[config.mk]
export PLATFORM = asap7
export DESIGN_NAME = vfpu_job_ctrl
export DESIGN_NICKNAME = d
export VERILOG_FILES = /design/src/rtl/vfpu_job_ctrl_pkg.sv /design/src/rtl/vfpu_job_ctrl_beat_counter.sv /design/src/rtl/vfpu_job_ctrl.sv
export SDC_FILE = /design/constraint.sdc
export NUM_CORES = 1
export LEC_CHECK = 0
export ABC_CLOCK_PERIOD_IN_PS = 725
export BUFFER_PORTS_ARGS = -buffer_cell BUFx2_ASAP7_75t_R
export CELL_PAD_IN_SITES_DETAIL_PLACEMENT = 0
export CELL_PAD_IN_SITES_GLOBAL_PLACEMENT = 1
export CORE_MARGIN = 1
export CORE_UTILIZATION = 25
export CORNER = WC
export DETAILED_ROUTE_END_ITERATION = 12
export MAX_ROUTING_LAYER = M5
export PLACE_DENSITY_LB_ADDON = 0.15
export SYNTH_ARGS = -nofsm -noshare
export SYNTH_HDL_FRONTEND = slang
export SYNTH_HIERARCHICAL = 1
export SYNTH_MINIMUM_KEEP_SIZE = 0
export SYNTH_SLANG_ARGS = --single-unit
[constraint.sdc]
# times in ps, capacitances in fF
create_clock -name clk_i -period 725 [get_ports clk_i]
set_clock_uncertainty 15 [all_clocks]
set_input_delay 145 -clock clk_i [delete_from_list [all_inputs] [get_ports clk_i]]
set_output_delay 145 -clock clk_i [all_outputs]
set_load 2 [all_outputs]
[src/rtl/vfpu_job_ctrl_pkg.sv]
`default_nettype none
// ============================================================================
// Module      : hwpe_ctrl_vfpu_package
// Description : Shared types and constants for the VFPU job sequencer.
// Revision    : 1.0 - initial release
// ============================================================================
package hwpe_ctrl_vfpu_package;

    typedef enum logic [2:0] {
        VFPU_JOB_IDLE  = 3'd0,
        VFPU_JOB_LOAD  = 3'd1,
        VFPU_JOB_RUN   = 3'd2,
        VFPU_JOB_DRAIN = 3'd3,
        VFPU_JOB_DONE  = 3'd4
    } vfpu_job_state_e;

    localparam logic VFPU_OP_ADD = 1'b0;
    localparam logic VFPU_OP_SUB = 1'b1;

endpackage
`default_nettype wire

[src/rtl/vfpu_job_ctrl_beat_counter.sv]
`default_nettype none
// ============================================================================
// Module      : vfpu_beat_counter
// Description : Counter that saturates at a terminal value and flags the
//               enabled increment that reaches it.
// Revision    : 1.0 - initial release
// ============================================================================
module vfpu_beat_counter #(
    parameter int unsigned CNT_WIDTH = 16
) (
    input  logic                 clk_i,
    input  logic                 rst_ni,
    input  logic                 clear_i,
    input  logic                 en_i,
    input  logic [CNT_WIDTH-1:0] term_i,
    output logic [CNT_WIDTH-1:0] count_o,
    output logic                 hit_o
);

    logic [CNT_WIDTH-1:0] r_count;
    logic [CNT_WIDTH-1:0] w_count_inc;
    logic                 w_at_term;

    assign w_at_term   = (r_count == term_i);
    assign w_count_inc = r_count + CNT_WIDTH'(1);
    // Hit fires only on the increment that lands on the terminal value.
    assign hit_o       = en_i && !w_at_term && (w_count_inc == term_i);

    always_ff @(posedge clk_i or negedge rst_ni) begin
        if (!rst_ni) begin
            r_count <= '0;
        end else if (clear_i) begin
            r_count <= '0;
        end else if (en_i && !w_at_term) begin
            r_count <= w_count_inc;
        end
    end

    assign count_o = r_count;

endmodule
`default_nettype wire

[src/rtl/vfpu_job_ctrl.sv]
`default_nettype none
// ============================================================================
// Module      : vfpu_job_ctrl
// Description : Job sequencer for the VFPU add/sub streamer. Optional cycle
//               counter enabled by macro VFPU_JOB_PERF_CNT_EN.
// Revision    : 1.0 - initial release
// ============================================================================
module vfpu_job_ctrl
    import hwpe_ctrl_vfpu_package::*;
#(
    parameter int unsigned CNT_WIDTH   = 16,
    parameter int unsigned NB_OPERANDS = 2
) (
    input  logic                   clk_i,
    input  logic                   rst_ni,
    input  logic                   clear_i,
    input  logic                   start_i,
    input  logic [CNT_WIDTH-1:0]   len_i,
    input  logic                   op_i,
    output logic                   op_o,
    output logic [NB_OPERANDS-1:0] src_start_o,
    output logic                   sink_start_o,
    input  logic                   res_valid_i,
    input  logic                   res_ready_i,
    input  logic                   sink_done_i,
    output logic                   busy_o,
    output logic                   done_o,
    output logic [CNT_WIDTH-1:0]   beats_o,
    output logic [31:0]            cycles_o
);

    vfpu_job_state_e      r_state;
    vfpu_job_state_e      w_state_next;
    logic [CNT_WIDTH-1:0] r_len;
    logic                 r_op;
    logic                 w_idle;
    logic                 w_accept;
    logic                 w_zero_job;
    logic                 w_beat_en;
    logic                 w_beat_hit;

    assign w_idle     = (r_state == VFPU_JOB_IDLE);
    assign w_accept   = w_idle && start_i && (len_i != '0);
    assign w_zero_job = w_idle && start_i && (len_i == '0);
    assign w_beat_en  = (r_state == VFPU_JOB_RUN) && res_valid_i && res_ready_i;

    always_ff @(posedge clk_i or negedge rst_ni) begin
        if (!rst_ni) begin
            r_state <= VFPU_JOB_IDLE;
        end else begin
            r_state <= w_state_next;
        end
    end

    always_comb begin
        w_state_next = r_state;
        case (r_state)
            VFPU_JOB_IDLE: begin
                if (w_accept) begin
                    w_state_next = VFPU_JOB_LOAD;
                end else if (w_zero_job) begin
                    w_state_next = VFPU_JOB_DONE;
                end
            end
            VFPU_JOB_LOAD:  w_state_next = VFPU_JOB_RUN;
            VFPU_JOB_RUN: begin
                // A sink flush coinciding with the final beat skips DRAIN.
                if (w_beat_hit) begin
                    w_state_next = sink_done_i ? VFPU_JOB_DONE : VFPU_JOB_DRAIN;
                end
            end
            VFPU_JOB_DRAIN: begin
                if (sink_done_i) begin
                    w_state_next = VFPU_JOB_DONE;
                end
            end
            VFPU_JOB_DONE:  w_state_next = VFPU_JOB_IDLE;
            default:        w_state_next = VFPU_JOB_IDLE;
        endcase
        if (clear_i) begin
            w_state_next = VFPU_JOB_IDLE;
        end
    end

    // Job parameters are only captured for non-empty jobs; op survives clear.
    always_ff @(posedge clk_i or negedge rst_ni) begin
        if (!rst_ni) begin
            r_len <= '0;
            r_op  <= VFPU_OP_ADD;
        end else if (w_accept && !clear_i) begin
            r_len <= len_i;
            r_op  <= op_i;
        end
    end

    vfpu_beat_counter #(
        .CNT_WIDTH (CNT_WIDTH)
    ) u_beat_counter (
        .clk_i   (clk_i),
        .rst_ni  (rst_ni),
        .clear_i (clear_i || w_accept),
        .en_i    (w_beat_en),
        .term_i  (r_len),
        .count_o (beats_o),
        .hit_o   (w_beat_hit)
    );

    assign op_o         = r_op;
    assign src_start_o  = {NB_OPERANDS{r_state == VFPU_JOB_LOAD}};
    assign sink_start_o = (r_state == VFPU_JOB_LOAD);
    assign busy_o       = !w_idle;
    assign done_o       = (r_state == VFPU_JOB_DONE);

`ifdef VFPU_JOB_PERF_CNT_EN
    logic [31:0] r_cycles;
    logic        w_cyc_active;
    logic        w_job_start;

    assign w_cyc_active = (r_state == VFPU_JOB_LOAD) || (r_state == VFPU_JOB_RUN) ||
                          (r_state == VFPU_JOB_DRAIN);
    assign w_job_start  = w_idle && start_i;

    always_ff @(posedge clk_i or negedge rst_ni) begin
        if (!rst_ni) begin
            r_cycles <= '0;
        end else if (clear_i || w_job_start) begin
            r_cycles <= '0;
        end else if (w_cyc_active && (r_cycles != '1)) begin
            r_cycles <= r_cycles + 32'd1;
        end
    end

    assign cycles_o = r_cycles;
`else
    assign cycles_o = '0;
`endif

endmodule
`default_nettype wire

==> results of run 1 <==
[worst min-delay path by stage]
stage	start	to	slack (ps)	cells past startpoint
global route	rst_ni	u_beat_counter/count_o[13]	49	1
global placement	r_len[11]	r_len[11]	92	2
CTS	rst_ni	u_beat_counter/count_o[14]	51	1
finish	rst_ni	u_beat_counter/count_o[14]	49	1
floorplan	r_len[0]	r_len[0]	89	2
detailed placement	r_len[11]	r_len[11]	92	2
[metrics by stage]
stage / hold slack (ps) / utilization (%)
floorplan: 88.7 / -
global placement: 92.0 / 28.7
detailed placement: 91.7 / 28.7
CTS: 51.2 / 29.2
global route: 49.5 / 29.2
finish: 49.3 / 29.2
[cell usage in the layout, fill, tap and decap left out, types with 2 or more instances in the layout]
cell type and instances:
BUFx2 58, INVx1 42, DFFASRHQNx1 36, TIEHIx1 36, TIELOx1 32, AO21x1 19
AOI21x1 17, XNOR2x2 16, OR4x1 15, AO21x2 11, OA211x2 10, NAND2x1 9
NOR2x1 9, OR3x1 8, XOR2x2 8, OA21x2 7, AND3x1 6, AND5x1 5
BUFx4 5, OR2x2 5, OAI21x1 4, AOI211x1 4, AND2x2 3, AND4x2 2
NOR3x1 2
[Yosys cell counts]
| cell | n |
|---|---|
| BUFx2 | 46 |
| INVx1 | 42 |
| DFFASRHQNx1 | 36 |
| AO21x1 | 19 |
| AOI21x1 | 17 |
| XNOR2x2 | 16 |
| OR4x1 | 15 |
| AO21x2 | 11 |
| OA211x2 | 10 |
| NAND2x1 | 9 |
| NOR2x1 | 9 |
| OR3x1 | 8 |
| XOR2x2 | 8 |
| OA21x2 | 7 |
| AND3x1 | 6 |
| AND5x1 | 5 |
| BUFx6f | 5 |
| OR2x2 | 5 |
| AOI211x1 | 4 |
| OAI21x1 | 4 |
| AND2x2 | 3 |
| AND4x2 | 2 |
| BUFx12f | 2 |
| BUFx3 | 2 |
| NOR3x1 | 2 |
| TIEHIx1 | 2 |
| AND2x4 | 1 |
| AND2x6 | 1 |
| AND4x1 | 1 |
| AND5x2 | 1 |
| AO31x2 | 1 |
| AOI221x1 | 1 |
| AOI22x1 | 1 |
| BUFx4f | 1 |
| BUFx5 | 1 |
| NAND2x2 | 1 |
| NAND3x1 | 1 |
| NOR3x2 | 1 |
| OR5x1 | 1 |
| TIELOx1 | 1 |
[state kept, by name, indices dropped and copies added, names as in the netlist]
name                    count
op_o                        1
r_len                      16
r_state                     3
u_beat_counter/count_o     16
[cell type report]
cell class                      instances  area, um2
Multi-Input combinational cell        171       19.8
Sequential cell                        36       13.6
Tie cell                               68       2.97
Timing Repair Buffer                   58       4.23
Inverter                               42       1.84
Clock inverter                          2      0.160
Clock buffer                            6      0.714
Tap cell                               92       2.68
Fill cell                             808        112
[power by group]
part | internal, uW | total, uW | switching, uW
Sequential | 54.0 | 64.8 | 10.7
Clock | 15.3 | 33.4 | 18.1
Combinational | 56.3 | 111 | 54.0
[critical path: cells and delay by family, from the launching register on]
| family | cells | cell delay (ps) |
|---|---|---|
| AOI/OAI and AO/OA | 3 | 113 |
| DFF | 1 | 111 |
| and+or+nand+nor | 7 | 420 |
[cell families after synthesis]
group | after synthesis | synth area share, %
buffers and inverters | 99 | 16.9
AO/OA/AOI/OAI | 75 | 20.7
AND/OR/NAND/NOR | 72 | 18.8
flip-flops | 36 | 33.7
XOR/XNOR | 24 | 9.51
other | 3 | 0.324
[per-layer routing]
metal / wire [um] / part of all wire [%]
M3: 422 / 45
M5: 42 / 4.5
M7: 0 / 0
M2: 434 / 47
M6: 0 / 0
M4: 33 / 3.5
==> flow_summary.yaml, run 1 <==
routing:
  remaining_drc_errors: 0
  drt-vias-per-instance: 5.78
  vias: 2745
  antenna_left: 0
  routed_wl_um: 933
  drt_iter0_markers: 65
  post_drt_wl_per_cell_um: 1.96
  firstDrtPassIters: 4
yosys:
  yosys_warnings: 33
  syn_area_um2: 40.5
  synth.avg_cell_area_um2: 0.131
  synth_cells: 309
  synth_area_leaders: "DFFASRHQNx1 34%, BUFx2 8.3%, XNOR2x2 6.3%, AOI21x1 4.9%, INVx1 4.5%"
  yosysUniqueCellTypes: 40
  yosys.area.top_type: "DFFASRHQNx1"
  ys_seq_area_share_pct: 33.7
  synth_top_area_share_pct: 33.7
  ys_ff_latch: 36
setup_path:
  crit_arrival_ps: 729
  cp.required_ps: 767
  max_stage_delay_ps: 113
  reg2reg_from: "u_beat_counter/count_o[3]"
  endpoint_kind: "register"
  reg2reg_depth: 10
  cp-endpoint: "r_state[2]"
  path_cells: "OR4x1 -> OR5x1 -> OR3x1 -> NOR3x1 -> OA211x2 -> AND4x2 -> AND2x2 -> AO21x1 -> OA21x2 -> AND5x2"
  worstReg2RegEnd: "r_state[2]"
  cp-startpoint: "u_beat_counter/count_o[3]"
  crit_path_top_delay_cell: "OR5x1"
  critPathMaxFanout: 6
  worstSetupStartpointType: "register"
  critPathKind: "reg -> reg"
  r2r_slack_ps: 37
finish:
  drive_gt1_share_pct: 35.0
  design_area_um2: 46.1
  layout.nets: 406
  synthToLayoutAreaGrowth_pct: 13.9
  fin_cells: 475
  antenna_cells: 0
grt:
  grt_pass1_vias: 2674
  grt_max_degree: 24
  grt_use_total_pct: 6.95
  gr-usage-m2_pct: 12.8
  grt_busiest_layer: "M2"
  use_m3_pct: 10.1
  grt_use_m4_pct: 1.57
  gr-total-overflow: 0
  grt_pass1_wl_mm: 1.42
timing:
  finalHoldViolations: 0
  setup_viol: 0
  fmax_mhz: 1450
  finalCritPeriodShare_pct: 94.8
  fin_tns_setup_ps: 0
  grt_setup_unrepaired: "false"
  final_max_slew_viol_count: 0
  min_period_ps: 688
  max_slew_margin_pct: 43.7
  fin_ws_ps: 37.4
  tightest_slew_ps: 180
cts:
  clkTransAtPathRegs_ps: 38
  numCtsBuffers: 5
  clk_latency_ps: 83
  cts_setup_buffers: 0
  cts_tree: "built"
  cts_buffer_depth: 2
  post_cts_hold_buffer_count: 0
  cts-htree-levels: 2
  cts_resized: 0
  cts.sinks: 36
  clock-root-buffer: "BUFx4"
floorplan:
  die-area_um2: 217
  std_cell_rows: 46
  ios: 78
  start_util_pct: 25.7
  die_h_um: 14.7
  die_w_um: 14.7
  core_region_area_um2: 158
placed_design:
  place_congestion: 0.595
  io_buffers: 45
  dpl-instance-area_um2: 45.2
  dpl.hpwl_um: 734
  post-place-cells: 467
  dp_slack_ps: 40.2
power:
  power.density_nw_per_um2: 4530
  worst_ir_drop_vdd_mv: 0.829
  leakagePower_uw: 0.433
  power.total_uw: 209
run:
  cap_violations: 0
hold_path:
  hold_class: "in -> async"
outcome:
  status: "finished clean"
Power figures use the tool's default switching activity.
==> run 2: changes to the inputs <==
PLACE_DENSITY_LB_ADDON = 0.25   (was 0.15)
==> run 2 against run 1 <==
Effect of this change: sequential power rose by 2%; non-clock buffer count fell by 1; clock power fell by 6.3%; fmax barely moved; via count rose by 0.36%; flip-flop and latch count did not move; clock-buffer cell count rose by 1; die area did not move; critical path depth did not move; global-route usage fell by 0.15 points; largest power group unchanged; hold slack improved by 16 ps; critical endpoint unchanged.
==> flow_summary.yaml, run 2 (synthesized netlist as in run 1, its figures left out) <==
setup_path:
  path_buf_inv: 0
  crit_arrival_ps: 727
  endpoint_kind: "register"
  cp.required_ps: 764
  critPathKind: "reg -> reg"
  path_cells: "OR4x1 -> OR5x1 -> OR3x1 -> NOR3x1 -> OA211x2 -> AND4x2 -> AND2x2 -> AO21x1 -> OA21x2 -> AND5x2"
  worstSetupStartpointType: "register"
  max_stage_delay_ps: 112
  crit_path_top_delay_cell: "OR5x1"
  cpLargestDelayFamily: "simple AND/OR/NAND/NOR gates"
  critPathMaxFanout: 6
placed_design:
  io_buffers: 45
  place_congestion: 0.598
  dpl-instance-area_um2: 45.1
  dp_slack_ps: 40.7
  dpl.hpwl_um: 716
floorplan:
  std_cell_rows: 46
  core_region_area_um2: 158
  die-area_um2: 217
  ios: 78
  start_util_pct: 25.7
  die_h_um: 14.7
  die_w_um: 14.7
cts:
  cts_setup_buffers: 0
  cts_buffer_depth: 2
  cts.sinks: 36
  clk_latency_ps: 82
  post_cts_hold_buffer_count: 0
  cts-htree-levels: 2
  cts_resized: 0
  numCtsBuffers: 5
  clkTransAtPathRegs_ps: 34
  clock-root-buffer: "BUFx4"
  cts_tree: "built"
grt:
  grt_max_degree: 24
  grt_pass1_wl_mm: 1.40
  grt_use_total_pct: 6.80
  grt_pass1_vias: 2718
  gr-usage-m2_pct: 12.4
  gr-total-overflow: 0
  grt_busiest_layer: "M2"
  grt_use_m4_pct: 1.46
  use_m3_pct: 9.85
power:
  worst_ir_drop_vdd_mv: 0.694
  power.density_nw_per_um2: 4480
  leakagePower_uw: 0.430
routing:
  vias: 2755
  drt-vias-per-instance: 5.81
  firstDrtPassIters: 3
  wl_m4_um: 48
  m2_length_um: 392
  antenna_left: 0
  wl_m3_um: 409
  post_drt_wl_per_cell_um: 1.89
  drt_iter0_markers: 48
  remaining_drc_errors: 0
  routed_wl_um: 896
timing:
  fmax_mhz: 1450
  max_slew_margin_pct: 42.7
  finalHoldViolations: 0
  min_period_ps: 688
  setup_viol: 0
  fin_ws_ps: 37.4
  fin_tns_setup_ps: 0
  tightest_slew_ps: 183
  grt_setup_unrepaired: "false"
  final_max_slew_viol_count: 0
  finalCritPeriodShare_pct: 94.8
finish:
  design_area_um2: 46.0
  drive_gt1_share_pct: 34.8
  antenna_cells: 0
  fin_util_pct: 29.2
  layout.nets: 405
  nFillCells: 817
  final_common_cell: "BUFx2"
  synthToLayoutAreaGrowth_pct: 13.6
  mostFrequentLayoutCells: "58 x BUFx2, 42 x INVx1, 36 x DFFASRHQNx1, 36 x TIEHIx1, 32 x TIELOx1"
hold_path:
  hold_class: "in -> reg"
run:
  cap_violations: 0
outcome:
  status: "finished clean"
==> run 2: path summary, 6_finish.rpt <==
check | start | endpoint | slack, ps | cells past startpoint
min in group asynchronous | rst_ni | u_beat_counter/count_o[14] | 69 | 1
max in group asynchronous | rst_ni | r_len[5] | 485 | 2
max | u_beat_counter/count_o[3] | r_state[2] | 37 | 10
max reg2reg | u_beat_counter/count_o[3] | r_state[2] | 37 | 10
min reg2reg | r_len[13] | r_len[13] | 91 | 2
min | clear_i | r_state[0] | 66 | 2
==> run 2: routing by layer <==
layer	up-vias	share of wire [%]
M3	135	46
M6	0	0
M7	-	0
M2	1509	44
M1	1067	-
M4	44	5.4
M5	0	4.9
==> run 2: power by group <==
part	switching [uW]	internal (uW)	total, uW
registers	11.7	54.1	65.9
logic	52.6	56.0	109
clock network	16.4	15.0	31.3
==> run 2: cell type report <==
type | count | area [um2] | area share, %
Timing Repair Buffer | 57 | 4.16 | 9.04
Multi-Input combinational cell | 171 | 19.8 | 43.2
Clock inverter | 1 | 0.0875 | 0.190
Clock buffer | 7 | 0.758 | 1.65
Sequential cell | 36 | 13.6 | 29.7
Tap cell | 92 | 2.68 | 5.83
Inverter | 42 | 1.84 | 3.99
Tie cell | 68 | 2.97 | 6.47
==> run 2: through the flow <==
stage               hold WS (ps)  cells  total power, uW
finish                      65.5    474              206
CTS                         63.8    474              208
floorplan                   88.7    374              166
detailed placement          91.6    466              177
global route                65.6    474              216
global placement            91.7    466              177
==> run 3: changes to the inputs <==
--- a/config.mk
+++ b/config.mk
@@ -11,3 +11,2 @@
 export CELL_PAD_IN_SITES_GLOBAL_PLACEMENT = 1
-export CORE_MARGIN = 1
 export CORE_UTILIZATION = 25
==> constraint.sdc (replaced) <==
# times in ps, capacitances in fF
create_clock -name clk_i -period 725 [get_ports clk_i]
set_clock_uncertainty 15 [all_clocks]
set_input_delay 72.5 -clock clk_i [delete_from_list [all_inputs] [get_ports clk_i]]
set_output_delay 72.5 -clock clk_i [all_outputs]
set_load 2 [all_outputs]
==> run 3 against run 2 <==
Effect of this change: flip-flop and latch count is the same; fmax fell by 1.1%; combinational power hardly changed; power rose by 0.36%; register-to-register slack lost 8 ps; critical path depth unchanged; largest cell class unchanged; clock power is 3% higher; non-clock buffer count up 4; first-iteration DRC count decreased by 17%; sequential share of layout area down 0.20 points; wire length shrank 1.8%; core utilization up 0.19 points.
==> flow_summary.yaml, run 3 (synthesized netlist as in run 1, its figures left out) <==
timing:
  fin_tns_setup_ps: 0
  min_period_ps: 695
  hold_slack_ps: 3.66
  finalCritPeriodShare_pct: 95.9
  fin_ws_ps: 29.8
  grt_setup_unrepaired: "false"
  finalHoldViolations: 0
  final_max_slew_viol_count: 0
  tightest_slew_ps: 196
  setup_viol: 0
  fmax_mhz: 1440
  max_slew_margin_pct: 38.8
setup_path:
  endpoint_kind: "register"
  critPathMaxFanout: 6
  max_stage_delay_ps: 115
  reg2reg_depth: 10
  worstSetupStartpointType: "register"
  critPathKind: "reg -> reg"
  worstReg2RegEnd: "r_state[2]"
  path_cells: "OR4x1 -> OR5x1 -> OR3x1 -> NOR3x1 -> OA211x2 -> AND4x2 -> AND2x2 -> AO21x1 -> OA21x2 -> AND5x2"
  crit_path_top_delay_cell: "OR5x1"
  crit_arrival_ps: 733
  reg2reg_from: "u_beat_counter/count_o[3]"
  r2r_slack_ps: 30
  cp.required_ps: 763
routing:
  post_drt_wl_per_cell_um: 1.84
  routed_wl_um: 880
  firstDrtPassIters: 4
  remaining_drc_errors: 0
  m2_length_um: 392
  wl_m4_um: 40
  antenna_left: 0
  wl_m3_um: 400
  vias: 2715
  drt-vias-per-instance: 5.68
  drt_iter0_markers: 40
cts:
  cts.sinks: 36
  cts_resized: 0
  clk_latency_ps: 82
  clock-root-buffer: "BUFx4"
  clkTransAtPathRegs_ps: 35
  numCtsBuffers: 5
  cts_setup_buffers: 0
  cts-htree-levels: 2
  cts_buffer_depth: 2
  cts_tree: "built"
grt:
  grt_pass1_vias: 2740
  grt_use_total_pct: 6.64
  gr-total-overflow: 0
  grt_busiest_layer: "M2"
  grt_use_m4_pct: 1.48
  gr-usage-m2_pct: 11.9
  grt_pass1_wl_mm: 1.37
  use_m3_pct: 9.65
  grt_max_degree: 28
floorplan:
  die-area_um2: 217
  ios: 78
  die_h_um: 14.7
  core_region_area_um2: 158
  start_util_pct: 25.7
  std_cell_rows: 46
  die_w_um: 14.7
placed_design:
  io_buffers: 45
  dp_slack_ps: 36.3
  dpl-instance-area_um2: 45.2
  dpl.hpwl_um: 711
  place_congestion: 0.611
finish:
  design_area_um2: 46.3
  drive_gt1_share_pct: 35.5
  seq_area_um2: 13.6
  synthToLayoutAreaGrowth_pct: 14.4
  layout.nets: 409
  antenna_cells: 0
  multi_input_area_um2: 19.8
  nFillCells: 806
  final_common_cell: "BUFx2"
  mostFrequentLayoutCells: "62 x BUFx2, 42 x INVx1, 36 x DFFASRHQNx1, 36 x TIEHIx1, 32 x TIELOx1"
power:
  leakagePower_uw: 0.435
  power.density_nw_per_um2: 4470
  power.internal_uw: 126
  switching_share_pct: 38.7
  power_frac_comb_pct: 53.1
  seqPwrFrac_pct: 31.4
  worst_ir_drop_vdd_mv: 0.842
  p_clk_share_pct: 15.5
  switchingPower_uw: 80.1
hold_path:
  hold_end: "r_len[11]"
  hold_path_startpoint: "len_i[11]"
  hold_class: "in -> reg"
  holdPathStages: 2
outcome:
  status: "finished clean"
run:
  cap_violations: 0
-- run 3: changes by cell type in the layout (fill, tap and decap cells not counted) --
cell,previous run,this run
BUFx2,58,62
BUFx10,0,1
BUFx8,1,0
INVx3,0,1
INVx4,1,0
-- run 3: area by class of cell --
type                            count  area share (%)
Clock buffer                        7            1.70
Clock inverter                      1           0.157
Inverter                           42            3.97
Multi-Input combinational cell    171            42.9
Sequential cell                    36            29.5
Tap cell                           92            5.80
Tie cell                           68            6.43
Timing Repair Buffer               61            9.61
-- run 3: power by group through the flow --
stage	clock network, uW	logic, uW	registers (uW)
6_report	32.1	110	64.9
5_1_grt	34.1	116	66.1
4_1_cts	32.8	111	65.2
3_5_place_dp	0	111	66.3
3_3_place_gp	0	111	65.8
2_1_floorplan	0	101	64.4
-- run 3: how the worst max path moves through the flow --
stage	from	end	slack, ps	cells after the start
4_1_cts	u_beat_counter/count_o[3]	r_state[2]	32	10
3_3_place_gp	u_beat_counter/count_o[3]	r_state[2]	48	10
6_report	u_beat_counter/count_o[3]	r_state[2]	30	10
2_1_floorplan	u_beat_counter/count_o[2]	r_state[2]	27	12
3_5_place_dp	u_beat_counter/count_o[3]	r_state[2]	36	10
5_1_grt	u_beat_counter/count_o[3]	r_state[2]	13	10
-- run 3: worst max-delay path: cells and delay by family (launching register included) --
family	cells	cell delay [ps]
AO/OA/AOI/OAI	3	114
flip-flops	1	112
AND/OR/NAND/NOR	7	424
-- run 3: layer usage --
metal	vias up	share of wire [%]
M4	48	4.5
M3	124	45
M5	0	5.2
M6	0	0
M1	1075	-
M2	1468	45
M7	-	0
-- run 3: timing repair --
item	CTS	global route
hold endpoints to repair	10	0
hold buffers	3	0
endpoints found under the setup margin	0	0
-- run 3: through the flow --
stage               cells  utilization (%)  total power, uW
floorplan             374                -              166
global placement      467             28.7              177
detailed placement    467             28.7              177
CTS                   478             29.4              209
global route          478             29.4              217
finish                478             29.4              207
